==> src/rtl/bcd_scan_display.sv <==
// Scans a 4-digit packed BCD value onto a shared 7-segment bus with a one-hot digit select.
// Define BCD_SCAN_LZB_EN to blank leading zeros (digit 0 is never blanked).
module bcd_scan_display #(
  parameter int SCAN_DIV = 4
) (
  input  logic        clk,
  input  logic        reset,
  input  logic [15:0] q,
  output logic [3:0]  dig_sel,
  output logic [6:0]  seg,
  output logic        frame_done
);

  localparam logic [15:0] DIV_MAX = 16'(SCAN_DIV - 1);

  logic [15:0] div;
  logic [1:0]  idx;
  logic [15:0] snap;
  logic        primed;

  logic        div_wrap;
  logic        frame_wrap;
  logic        blank;
  logic [3:0]  nibble;
  logic [6:0]  seg_next;
  logic [3:0]  dig_sel_next;

  function automatic logic [6:0] decode(input logic [3:0] d);
    logic [6:0] s;
    unique case (d)
      4'd0:    s = 7'h3F;
      4'd1:    s = 7'h06;
      4'd2:    s = 7'h5B;
      4'd3:    s = 7'h4F;
      4'd4:    s = 7'h66;
      4'd5:    s = 7'h6D;
      4'd6:    s = 7'h7D;
      4'd7:    s = 7'h07;
      4'd8:    s = 7'h7F;
      4'd9:    s = 7'h6F;
      default: s = 7'h79;  // "E" for any non-BCD nibble
    endcase
    return s;
  endfunction

  assign div_wrap   = (div == DIV_MAX);
  assign frame_wrap = div_wrap && (idx == 2'd3);
  assign nibble     = snap[4*idx +: 4];

`ifdef BCD_SCAN_LZB_EN
  // A digit is blank only when it and every more-significant nibble are zero.
  always_comb begin
    blank = 1'b0;
    unique case (idx)
      2'd1:    blank = (snap[15:4]  == 12'h000);
      2'd2:    blank = (snap[15:8]  == 8'h00);
      2'd3:    blank = (snap[15:12] == 4'h0);
      default: blank = 1'b0;
    endcase
  end
`else
  assign blank = 1'b0;
`endif

  // NOTE: every signal written in always_comb gets a default first so no latch is inferred.
  always_comb begin
    seg_next     = 7'h00;
    dig_sel_next = 4'b0001 << idx;
    if (!blank) seg_next = decode(nibble);
  end

  // NOTE: sequential state uses non-blocking assignments so all registers see pre-edge values.
  always_ff @(posedge clk or posedge reset) begin
    if (reset) begin
      div        <= '0;
      idx        <= '0;
      snap       <= '0;
      primed     <= 1'b0;
      dig_sel    <= '0;
      seg        <= '0;
      frame_done <= 1'b0;
    end else begin
      div        <= div_wrap ? '0 : div + 16'd1;
      if (div_wrap) idx <= idx + 2'd1;
      // Snapshot on the first edge out of reset and at every frame wrap only.
      if (!primed || frame_wrap) snap <= q;
      primed     <= 1'b1;
      frame_done <= frame_wrap;
      dig_sel    <= dig_sel_next;
      seg        <= seg_next;
    end
  end

endmodule

==> config.mk <==
export PLATFORM = ihp-sg13g2
export DESIGN_NAME = bcd_scan_display
export DESIGN_NICKNAME = d
export VERILOG_FILES = /design/src/rtl/bcd_scan_display.sv
export SDC_FILE = /design/constraint.sdc
export NUM_CORES = 1
export LEC_CHECK = 0
export BUFFER_PORTS_ARGS = -buffer_cell sg13g2_buf_2
export CORE_ASPECT_RATIO = 1.5
export CORE_MARGIN = 25
export CORE_UTILIZATION = 60
export DETAILED_ROUTE_END_ITERATION = 16
export HOLD_SLACK_MARGIN = 0.1
export PLACE_DENSITY = 0.83
export SYNTH_ARGS = -nofsm -noshare
export SYNTH_HDL_FRONTEND = slang
export SYNTH_SLANG_ARGS = --single-unit
==> constraint.sdc <==
create_clock -name clk -period 1.7 [get_ports clk]
set_input_delay 0.17 -clock clk [delete_from_list [all_inputs] [get_ports clk]]
set_output_delay 0.17 -clock clk [all_outputs]
set_load 0.005 [all_outputs]
Yosys cells after proc, flatten, opt, wreduce, memory -nomap -nowiden
Memories as Yosys holds them, arrays and structs flattened. A register that Yosys moved wholly into a read port is not among the register bits.
Cells that the tools add are included.
{ "totals": {"mem_bits_ro": 112, "memories": 1, "register_bits": 40, "elab_cells": 17, "output_inout_bits": 12} }
{ "memory_table": {"columns": ["name", "words", "word_bits", "read_ports", "rd_clocked_by_memory_dff", "wr", "line", "text"], "rows": [
  ["(no name shown)", 16, 7, 1, 1, 0, "30", "unique case (d)"]
]} }
{ "op_classes": {"eq_ne": 2, "reduce_logical": 3, "addsub": 2, "n_shift": 2, "mux": 1} }
{ "op_table": {"columns": ["cell", "n"], "rows": [
  ["adder 16 x 1 -> 16 bit, second input constant", 1],
  ["equality test 16 x 2 -> 1 bit, second input constant", 1],
  ["2-to-1 mux 16 bit", 1],
  ["indexed part select 16 x 5 -> 4 bit", 1],
  ["<< shifter 1 x 2 -> 4 bit, first input constant", 1],
  ["adder 2 x 1 -> 2 bit, second input constant", 1],
  ["equality test 2 bit, second input constant", 1],
  ["logical AND 1 bit", 1],
  ["logical NOT 1 bit", 1],
  ["logical OR 1 bit", 1]
]} }

Logic depth before layout (Yosys ltp)
Gate-level depths: netlist of run 1.
{ "logic_depth": {"word_depth": 3, "ltp_mapped": 7, "ltp_nobuf": 5} }

Worst setup path before layout of run 1
OpenSTA, ideal clock, no wires.
{ "synth_timing": {"kind": "register -> register", "startpoint": "register div[0]", "endpoint": "register snap[15]", "arrival_time_ps": 990, "path_slack_ps": 593, "required_ps": 1582, "stages_incl_launch_ff": 8, "cell_sequence": "dfrbpq_1 -> nand2_2 -> nor3_2 -> and4_1 -> buf_8 -> a21oi_2 -> buf_8 -> mux2_1"} }
{ "synth_between": {"elab_chain_cells": 3} }
{ "synth_rtl": {"columns": ["item", "line", "text"], "rows": [
  ["from (decl)", "16", "logic [15:0] div;"],
  ["from (signal assigned)", "83", "div <= div_wrap ? '0 : div + 16'd1;"],
  ["equality test 16 x 2 -> 1 bit", "46", "assign div_wrap = (div == DIV_MAX);"],
  ["logical AND 1 bit", "47", "assign frame_wrap = div_wrap && (idx == 2'd3);"],
  ["logical OR 1 bit", "86", "if (!primed || frame_wrap) snap <= q;"],
  ["to (signal assigned)", "86", null],
  ["to (decl)", "18", "logic [15:0] snap;"]
]} }
No other way between the ends.
A chain may end at the register's enable or synchronous reset.

Worst setup path in the final report of run 1
{ "layout_timing": {"startpoint": "register div[12]", "endpoint": "register snap[8]"} }
The elaborated chain is that of the path after synthesis.

==> results of run 1 <==
## state kept, by name (all words and copies together), names as in the netlist
name,cells
div,16
dig_sel,4
frame_done,1
idx,2
primed,1
seg,7
snap,16
## where the power goes
group / switching (mW) / total [mW] / internal [mW]
logic: 0.0451 / 0.0989 / 0.0537
clock network: 0.218 / 0.414 / 0.196
registers: 0.0123 / 1.52 / 1.51
## worst max path at each step
stage,start,end,slack [ns]
2_1_floorplan,reset,dig_sel[0],0.50
3_3_place_gp,idx[0],seg[6],0.50
3_5_place_dp,div[4],snap[8],0.45
4_1_cts,div[12],snap[14],0.42
5_1_grt,div[4],snap[11],0.34
6_report,div[12],snap[8],0.45
## synthesized netlist by cell type
cell type and count:
dfrbpq_1 47, mux2_1 16, xnor2_1 11, inv_1 9, nor2_1 8, nand2_1 7
xor2_1 7, nor2b_1 5, mux4_1 4, a21oi_1 3, buf_8 3, nand3_1 3
nand4_1 3, and2_1 2, nor3_2 2, nor4_2 2, or2_1 2, a21o_1 1
a21oi_2 1, a22oi_1 1, and4_1 1, buf_2 1, nand2_2 1, nand2b_1 1
nor3_1 1, nor4_1 1, o21ai_1 1, or3_1 1, or4_1 1, tiehi 1
## cell type report
class                      count  area share, %
clock buffer                   9           3.25
clock inverter                 1          0.135
inverter                       9           1.22
multi-input combinational     86           29.5
sequential                    47           57.2
tie                            1          0.180
timing repair buffer          40           8.52
## per-layer routing
metal / part of all wire (%) / up-vias / GRT usage (%) / routed length (µm)
Metal5: 0 / - / 0 / 0
Metal4: 3.1 / 0 / 0 / 172
Metal3: 36 / 24 / 6.32 / 2030
Metal2: 60 / 495 / 14.9 / 3370
Metal1: - / 631 / - / -
## worst max-delay path, cell delays in order (launching register included)
cell and delay, ns:
dfrbpq_1 0.20, nor4_1 0.21, and4_1 0.26, a21oi_2 0.10, buf_1 0.19, mux2_1 0.18
## kinds of logic (layout without fill, tap and decap cells)
| logic type | after synthesis | after routing |
|---|---|---|
| muxes | 20 | 20 |
| and+or+nand+nor | 41 | 41 |
| buffers and inverters | 13 | 59 |
| DFF | 47 | 47 |
| xor gates and xnor gates | 18 | 18 |
| other | 1 | 1 |
| AOI/OAI and AO/OA | 7 | 7 |
==> flow_summary.rst, run 1 <==
.. list-table::
   :header-rows: 1

   * - Metric
     - Value
   * - Result of the run
     - complete, no violations
   * - Sequential cell area in the final layout
     - 2300 µm²
   * - Number of nets in the synthesized netlist
     - 165
   * - Share of the synthesized area in the top cell type
     - between 60% and 70%
   * - Number of standard cells in the layout, taps in and fillers out
     - about 190
   * - Count of clock tree sinks
     - 47
   * - Cells after Synth
     - 147
   * - Worst Hold Depth
     - 2
   * - Number of detailed-routing iterations run before antenna repair
     - 4
   * - Hold worst-path end
     - snap[9]
   * - Post-route fraction of the period consumed by the critical path
     - about three quarters
   * - Worst path arrival time
     - between 1 and 1.5 ns
   * - Fraction of synthesized area in multiplexers
     - between 10 and 15%
   * - Number of buffers created by CTS
     - 9
   * - Maximum capacitance violations
     - 0
   * - TNS Setup
     - 0 ns
   * - Pins over their fanout limit
     - 0
   * - Initial antenna violation count
     - 0
   * - Total global-route track usage
     - 5.09%
   * - Die Wd
     - about 110 µm
   * - R2r setup slk
     - around 0.45 ns
   * - Number of well-tap cells placed
     - 0
   * - Core Box Area
     - about 5700 µm²
   * - Remaining DRCs
     - 0
   * - Distinct cell type count after synthesis
     - 30
   * - Type of the most critical hold path
     - primary input to register
   * - Largest vdd supply drop
     - between 0.004 and 0.005 V
   * - Wire length of the first global-routing pass
     - between 8000 and 9000 µm
   * - Hold path start
     - q[9]
   * - Cell area after layout
     - a little over 4000 µm²
   * - Average cell area after synthesis
     - around 25 µm²
   * - Iteration-0 DRC Markers
     - 117
   * - Total of hold buffers inserted after clock tree synthesis
     - 0
   * - Power Total
     - a little over 2 mW
   * - Resize count post-CTS
     - 0
   * - Maximum number of pins on one net before global-route repair
     - 9
   * - Least setup slack across all paths after layout
     - approximately 0.45 ns
   * - RSZ-0062 raised after global routing
     - false
   * - Slew at the pin closest to its max-slew limit
     - about 0.22 ns
   * - Number of input and output port buffers inserted
     - 29
   * - Destination of the worst register-to-register timing path
     - snap[8]
   * - Synthesized flop and latch total
     - 47
   * - Shortest clock period the worst path allows after layout
     - roughly 1.3 ns
   * - Multi-input logic area
     - between 1000 and 1500 µm²
   * - DIE HEIGHT
     - 145 µm
   * - HPWL Detailed
     - between 4000 and 5000 µm
   * - Vias after detailed routing
     - between 1000 and 1500
   * - Total congestion overflow after global routing
     - 0
   * - Sequential-to-total area share from yosys stat
     - 63.5%
   * - Sort of element at the start of the critical path
     - register
   * - Placer's final routability congestion estimate
     - 0.509
   * - Worst slack at placement
     - between 0.4 and 0.5 ns
   * - Placed Area
     - slightly below 4000 µm²
   * - Via-per-instance ratio
     - approximately 6
   * - CP required
     - around 1.8 ns
   * - Setup Crit Path Kind
     - register to register
   * - Leak pwr
     - approximately 130 nW
   * - Post-CTS Setup Repair Bufs
     - 0
   * - Share of cells above drive strength 1
     - approximately 23%
   * - TritonCTS clock tree
     - built
   * - Reg-to-Reg Start
     - div[12]
   * - Fmax
     - ~800 MHz
   * - Number of cells on the worst reg-to-reg path
     - 5
   * - Later-pin clock latency in the skew report
     - 0.22 ns
   * - Cell taking the most area after synthesis
     - dfrbpq_1
   * - Routed wirelength normalized by instance count
     - approximately 29 µm
   * - Number of global-route vias before repair
     - 1249
   * - Syn-to-layout area delta
     - 11.0%
   * - Area of the die
     - roughly 16000 µm²
   * - Antenna Nets Post-Route
     - 0
   * - Max Fanout on Critical Path
     - 8
   * - Clock slew at reported path FFs
     - around 0.040 ns
   * - Simple-gate area share of the yosys netlist
     - between 10% and 20%
   * - # diodes
     - 0
   * - Endpoint class of the critical path
     - register
   * - Number of top-level design ports
     - 30
   * - Buffer type at the clock tree root
     - buf_4
   * - Leading cell types in the layout, fill and taps excluded
     - dfrbpq_1 (47), buf_2 (29), mux2_1 (16)
   * - Number of hold-slack violations in the final timing report
     - 0
   * - WHS
     - around 0.13 ns
   * - XOR/XNOR Fraction of Synth Area
     - between 7 and 8%
   * - Pins Over Slew Limit
     - 0
   * - Most frequent standard cell in the layout excluding fill and tap cells
     - dfrbpq_1
   * - Row cnt
     - 24
   * - YS warnings
     - 1
   * - Maximum clock insertion buffer count
     - 2
   * - Detailed-route wire length
     - 5580 µm
   * - Starting Density
     - a little under two thirds
   * - Endpoints failing setup
     - 0
   * - Post-placement cell count
     - 183
   * - Number of nets in the layout
     - about 210
   * - Number of filler cells placed in the layout
     - 246
   * - Clock skew after layout
     - between 0.004 and 0.005 ns
   * - Layout Utilization
     - 70.5%
   * - Depth of the CTS H-tree
     - 3
   * - Power density cells
     - between 500 and 600 nW/µm²
   * - Largest family of logic cells by synthesized area
     - multiplexers
   * - Biggest area contributors in the synthesized netlist
     - dfrbpq_1 (64%), mux2_1 (8.0%), xnor2_1 (4.4%)
   * - Netlist area before placement
     - approximately 3600 µm²
   * - Share of the synthesized area in compound gates (AO/OA/AOI/OAI)
     - about 2.1%
   * - Relative slew slack
     - roughly 90%
Power figures use the tool's default switching activity.
==> run 2, diff against run 1 <==
--- a/config.mk
+++ b/config.mk
@@ -8,10 +8,10 @@
 export BUFFER_PORTS_ARGS = -buffer_cell sg13g2_buf_2
 export CORE_ASPECT_RATIO = 1.5
 export CORE_MARGIN = 25
-export CORE_UTILIZATION = 60
+export CORE_UTILIZATION = 50
 export DETAILED_ROUTE_END_ITERATION = 16
 export HOLD_SLACK_MARGIN = 0.1
-export PLACE_DENSITY = 0.83
+export PLACE_DENSITY = 0.73
 export SYNTH_ARGS = -nofsm -noshare
 export SYNTH_HDL_FRONTEND = slang
 export SYNTH_SLANG_ARGS = --single-unit
==> constraint.sdc (replaced) <==
create_clock -name clk -period 1.15 [get_ports clk]
set_input_delay 0.115 -clock clk [delete_from_list [all_inputs] [get_ports clk]]
set_output_delay 0.115 -clock clk [all_outputs]
set_load 0.005 [all_outputs]
==> flow_summary.rst, run 2 (synthesis gave the netlist of run 1 again) <==
.. list-table::
   :header-rows: 1

   * - Metric
     - Value
   * - Result of the run
     - complete, no violations
   * - R2r setup slk
     - around 0.043 ns
   * - Total congestion overflow after global routing
     - 0
   * - Pins over their fanout limit
     - 0
   * - Cell area after layout
     - approximately 4400 µm²
   * - Number of nets in the layout
     - roughly 240
   * - Die Wd
     - roughly 120 µm
   * - Max Fanout on Critical Path
     - 4
   * - Type of the most critical hold path
     - primary input to async pin
   * - Number of input and output port buffers inserted
     - 29
   * - Antenna Nets Post-Route
     - 0
   * - Slew at the pin closest to its max-slew limit
     - 0.218 ns
   * - Pins Over Slew Limit
     - 0
   * - Worst setup startpoint
     - idx[0]
   * - Starting Density
     - between 50 and 60%
   * - Wire length on Metal3
     - 2120 µm
   * - Worst path arrival time
     - 1.21 ns
   * - Leading cell types in the layout, fill and taps excluded
     - dfrbpq_1 (41), buf_2 (34), buf_1 (18)
   * - Area of the die
     - around 18000 µm²
   * - Endpoint class of the critical path
     - register
   * - Count of clock tree sinks
     - 47
   * - TNS Setup
     - 0 ns
   * - Post-route fraction of the period consumed by the critical path
     - a little over nine tenths
   * - Share of cells above drive strength 1
     - about a quarter
   * - # diodes
     - 0
   * - Number of buffers created by CTS
     - 9
   * - Shortest clock period the worst path allows after layout
     - between 1 and 1.5 ns
   * - Placer's final routability congestion estimate
     - between 0.5 and 0.6
   * - Most frequent standard cell in the layout excluding fill and tap cells
     - dfrbpq_1
   * - Reg-to-Reg Start
     - idx[0]
   * - Number of well-tap cells placed
     - 0
   * - Metal2 Routed Length
     - 3490 µm
   * - Setup Crit Path Kind
     - register to register
   * - Fmax
     - about 900 MHz
   * - Clock slew at reported path FFs
     - 0.04 ns
   * - Relative slew slack
     - 91.3%
   * - Number of detailed-routing iterations run before antenna repair
     - 4
   * - Buffer type at the clock tree root
     - buf_4
   * - Row cnt
     - 27
   * - Routed wirelength normalized by instance count
     - around 25 µm
   * - Later-pin clock latency in the skew report
     - ~0.22 ns
   * - CP required
     - 1.26 ns
   * - Via-per-instance ratio
     - between 5 and 6
   * - Number of cells on the worst reg-to-reg path
     - 5
   * - Maximum capacitance violations
     - 0
   * - Iteration-0 DRC Markers
     - 63
   * - Least setup slack across all paths after layout
     - roughly 0.043 ns
   * - HPWL Detailed
     - approximately 4200 µm
   * - Worst slack at placement
     - -0.00977 ns
   * - Vias after detailed routing
     - 1251
   * - Power density cells
     - around 690 nW/µm²
   * - Syn-to-layout area delta
     - 22.4%
   * - Maximum clock insertion buffer count
     - 2
   * - Number of top-level design ports
     - 30
   * - Number of standard cells in the layout, taps in and fillers out
     - ~220
   * - Clock skew after layout
     - between 0.004 and 0.005 ns
   * - TritonCTS clock tree
     - built
   * - Number of global-route vias before repair
     - 1295
   * - Maximum number of pins on one net before global-route repair
     - 9
   * - Core Box Area
     - around 7000 µm²
   * - Placed Area
     - a little under 4000 µm²
   * - Total global-route track usage
     - ~4.4%
   * - Detail Route Metal4 WL
     - roughly 52 µm
   * - Post-placement cell count
     - 190
   * - Initial antenna violation count
     - 0
   * - Sort of element at the start of the critical path
     - register
   * - Wire length of the first global-routing pass
     - 8740 µm
   * - Detailed-route wire length
     - ~5700 µm
   * - Endpoints failing setup
     - 0
   * - Remaining DRCs
     - 0
   * - Depth of the CTS H-tree
     - 3
   * - Registers with the most flip-flops
     - div x16, snap x16, seg x7
   * - Number of hold-slack violations in the final timing report
     - 0
   * - DIE HEIGHT
     - 154 µm
   * - Leak pwr
     - roughly 190 nW
   * - Destination of the worst register-to-register timing path
     - seg[3]
   * - WHS
     - 0.212 ns
   * - Largest vdd supply drop
     - ~0.0057 V
==> run 2: cell count changes in the layout (fill, tap and decap cells not counted) <==
cell / delta
buf_2: +5
dfrbpq_1: -6
buf_1: +7
dlygate4sd3_1: +16
dfrbpq_2: +6
buf_4: +3
==> run 2: layout make-up <==
| class | instances | area [µm²] |
|---|---|---|
| Clock buffer | 9 | 131 |
| Clock inverter | 1 | 5.44 |
| Fill cell | 335 | 2570 |
| Inverter | 9 | 49.0 |
| Multi-Input combinational cell | 86 | 1190 |
| Sequential cell | 47 | 2310 |
| Tie cell | 1 | 7.26 |
| Timing Repair Buffer | 71 | 744 |
==> run 2: through the flow <==
step / utilization (%) / power (mW)
global route: 63.3 / 3.14
CTS: 62.2 / 3.06
global placement: 56.5 / 2.42
finish: 63.3 / 3.05
floorplan: - / 2.36
detailed placement: 56.5 / 2.43
==> run 2: worst max path at each step <==
stage / to / cells after the start
floorplan: dig_sel[0] / 1
global placement: seg[6] / 4
detailed placement: seg[6] / 4
CTS: snap[8] / 5
global route: seg[3] / 5
finish: seg[3] / 5
==> run 2: where the power goes <==
part           total, mW  switching (mW)  internal, mW
Combinational      0.190          0.0731         0.117
Sequential          2.25          0.0181          2.23
Clock              0.613           0.323         0.290
==> run 2: critical path, stage by stage, from the launching register on <==
cell and delay (ns):
dfrbpq_1 0.25, buf_2 0.15, mux4_1 0.27, buf_4 0.10
or3_1 0.16, nor2b_1 0.08
==> run 2: what timing repair did <==
action	CTS	global route
pin swaps	0	7
setup endpoints to repair	2	20
resized for setup	1	7
hold buffers	16	0
endpoints found under the hold margin	16	0
setup buffers	0	8
==> run 2: layer usage <==
layer   part of all wire (%)  global-route usage (%)
Metal5                     0                       0
Metal4                  0.92                       0
Metal3                    38                    5.99
Metal2                    62                    12.5
==> run 3, diff against run 2 <==
--- a/config.mk
+++ b/config.mk
@@ -10,8 +10,10 @@
 export CORE_MARGIN = 25
 export CORE_UTILIZATION = 50
 export DETAILED_ROUTE_END_ITERATION = 16
+export GPL_TIMING_DRIVEN = 0
 export HOLD_SLACK_MARGIN = 0.1
 export PLACE_DENSITY = 0.73
+export RECOVER_POWER = 25
 export SYNTH_ARGS = -nofsm -noshare
 export SYNTH_HDL_FRONTEND = slang
 export SYNTH_SLANG_ARGS = --single-unit
==> flow_summary.rst, run 3 (synthesis gave the netlist of run 1 again) <==
.. list-table::
   :header-rows: 1

   * - Metric
     - Value
   * - Result of the run
     - finished, violations left
   * - Failing checks
     - setup timing
   * - Maximum capacitance violations
     - 0
   * - TNS Setup
     - -0.0435 ns
   * - Sort of element at the start of the critical path
     - register
   * - Remaining DRCs
     - 0
   * - Number of top-level design ports
     - 30
   * - Power density cells
     - between 600 and 700 nW/µm²
   * - Clock slew at reported path FFs
     - 0.04 ns
   * - CP required
     - 1.25 ns
   * - Via-per-instance ratio
     - around 5.6
   * - Endpoints failing setup
     - 1
   * - Buffer type at the clock tree root
     - buf_4
   * - Share of cells above drive strength 1
     - around 28%
   * - Switching share of power
     - between 10 and 15%
   * - Clock skew after layout
     - 0.00399 ns
   * - Number of hold-slack violations in the final timing report
     - 0
   * - Biggest cell delay along the critical path
     - between 0.3 and 0.4 ns
   * - Shortest clock period the worst path allows after layout
     - roughly 1.2 ns
   * - Number of nets in the layout
     - ~260
   * - Pins Over Slew Limit
     - 0
   * - Placer's final routability congestion estimate
     - ~0.5
   * - Endpoint class of the critical path
     - register
   * - Starting Density
     - approximately half
   * - Relative slew slack
     - between 90 and 100%
   * - Buffers plus inverters on the worst setup path
     - 1
   * - Number of standard cells in the layout, taps in and fillers out
     - 242
   * - Initial antenna violation count
     - 0
   * - Row cnt
     - 27
   * - Vias after detailed routing
     - approximately 1400
   * - Least setup slack across all paths after layout
     - -0.0435 ns
   * - Cell area after layout
     - between 4000 and 5000 µm²
   * - Number of detailed-routing iterations run before antenna repair
     - 4
   * - Later-pin clock latency in the skew report
     - around 0.23 ns
   * - Slew at the pin closest to its max-slew limit
     - ~0.23 ns
   * - Maximum clock insertion buffer count
     - 2
   * - Number of input and output port buffers inserted
     - 29
   * - Post-route fraction of the period consumed by the critical path
     - 104%
   * - Total congestion overflow after global routing
     - 0
   * - Power Total
     - 3.07 mW
   * - Number of buffers created by CTS
     - 9
   * - Comb pwr share
     - between 6 and 7%
   * - Leak pwr
     - about 180 nW
   * - Placed Area
     - 3970 µm²
   * - Maximum number of pins on one net before global-route repair
     - 9
   * - CP delay by family, top
     - simple AND/OR/NAND/NOR gates
   * - # diodes
     - 0
   * - Cell-by-cell trace of the critical path
     - nand4_1 -> or4_1 -> nor3_2 -> buf_1 -> xor2_1
   * - TritonCTS clock tree
     - built
   * - Syn-to-layout area delta
     - 30.2%
   * - Routed wirelength normalized by instance count
     - 25.2 µm
   * - Sequential fraction of design power
     - 73.2%
   * - RSZ-0062 raised after global routing
     - true
   * - Worst path arrival time
     - approximately 1.3 ns
   * - Setup Crit Path Kind
     - register to register
   * - DIE HEIGHT
     - between 150 and 200 µm
   * - Pins over their fanout limit
     - 0
   * - Detailed-route wire length
     - around 6100 µm
   * - Max Fanout on Critical Path
     - 4
   * - Depth of the CTS H-tree
     - 3
   * - Power share of the clock group
     - roughly a fifth
   * - Post-placement cell count
     - around 190
   * - Area of the die
     - roughly 18000 µm²
   * - Leading cell types in the layout, fill and taps excluded
     - buf_1 (35), dfrbpq_1 (35), buf_2 (30)
   * - Number of well-tap cells placed
     - 0
   * - Slowest cell on crit path
     - or4_1
   * - Die Wd
     - 120 µm
   * - Count of clock tree sinks
     - 47
   * - Net switching component of the power
     - roughly 0.43 mW
   * - HPWL Detailed
     - 4140 µm
   * - Number of global-route vias before repair
     - ~1400
   * - Fmax
     - 838 MHz
   * - Type of the most critical hold path
     - primary input to async pin
   * - Iteration-0 DRC Markers
     - 91
   * - Total global-route track usage
     - approximately 4.6%
   * - Wire length of the first global-routing pass
     - approximately 9200 µm
   * - Registers with the most flip-flops
     - div x16, snap x16, seg x7
   * - Cell Int Power
     - 2.65 mW
   * - Antenna Nets Post-Route
     - 0
   * - WHS
     - around 0.27 ns
   * - Core Box Area
     - between 7000 and 8000 µm²
   * - Largest vdd supply drop
     - 0.00455 V
[run 3: changes by cell type in the layout (fill, tap and decap cells not counted), moves of 2 or more]
cell	before	now
buf_1	18	35
buf_16	0	2
buf_2	34	30
buf_8	0	4
dfrbpq_1	41	35
dfrbpq_2	6	12
[run 3: power by group through the flow]
stage,combinational [mW],clock [mW],sequential (mW)
floorplan,0.0943,0,2.27
global placement,0.137,0,2.27
detailed placement,0.152,0,2.27
CTS,0.194,0.634,2.25
global route,0.219,0.697,2.25
finish,0.200,0.624,2.25
[run 3: timing repair]
action	CTS	global route
setup buffers	12	19
pin swaps	3	9
setup endpoints to repair	25	24
resized for setup	20	13
endpoints found under the hold margin	16	0
hold buffers	16	0
[run 3: final timing paths]
check                       start         end  slack (ns)  cells after the start
max reg2reg                div[1]     div[14]       -0.04                      5
min                         reset      seg[4]        0.27                      3
max in group asynchronous   reset  dig_sel[3]        0.55                      4
min in group clk           div[7]      div[7]        0.31                      1
max                        div[1]     div[14]       -0.04                      5
min reg2reg                div[7]      div[7]        0.31                      1
[run 3: stage by stage]
stage                     utilization, %  setup WS, ns
after floorplan                        -       0.00600
after global placement              55.5        -0.262
after detailed placement            56.6        -0.364
after CTS                           64.5      -0.00182
after global routing                67.4       -0.0948
final                               67.4       -0.0435
[run 3: worst register-to-register path, stage delays in order, from the launching register on]
cell and delay (ns):
dfrbpq_2 0.21, nand4_1 0.18, or4_1 0.31, nor3_2 0.13
buf_1 0.11, xor2_1 0.12
[run 3: per-layer routing]
layer / global-route usage (%) / routed length, µm
Metal3: 6.01 / 2150
Metal5: 0 / 0
Metal2: 13.2 / 3760
Metal4: 0.0763 / 189
[run 3: area by class of cell]
class | count | area, µm²
clock inverter | 1 | 5.44
tie | 1 | 7.26
inverter | 9 | 49.0
fill | 320 | 2290
clock buffer | 9 | 131
multi-input combinational | 86 | 1200
sequential | 47 | 2320
timing repair buffer | 87 | 971
buffer | 2 | 30.8
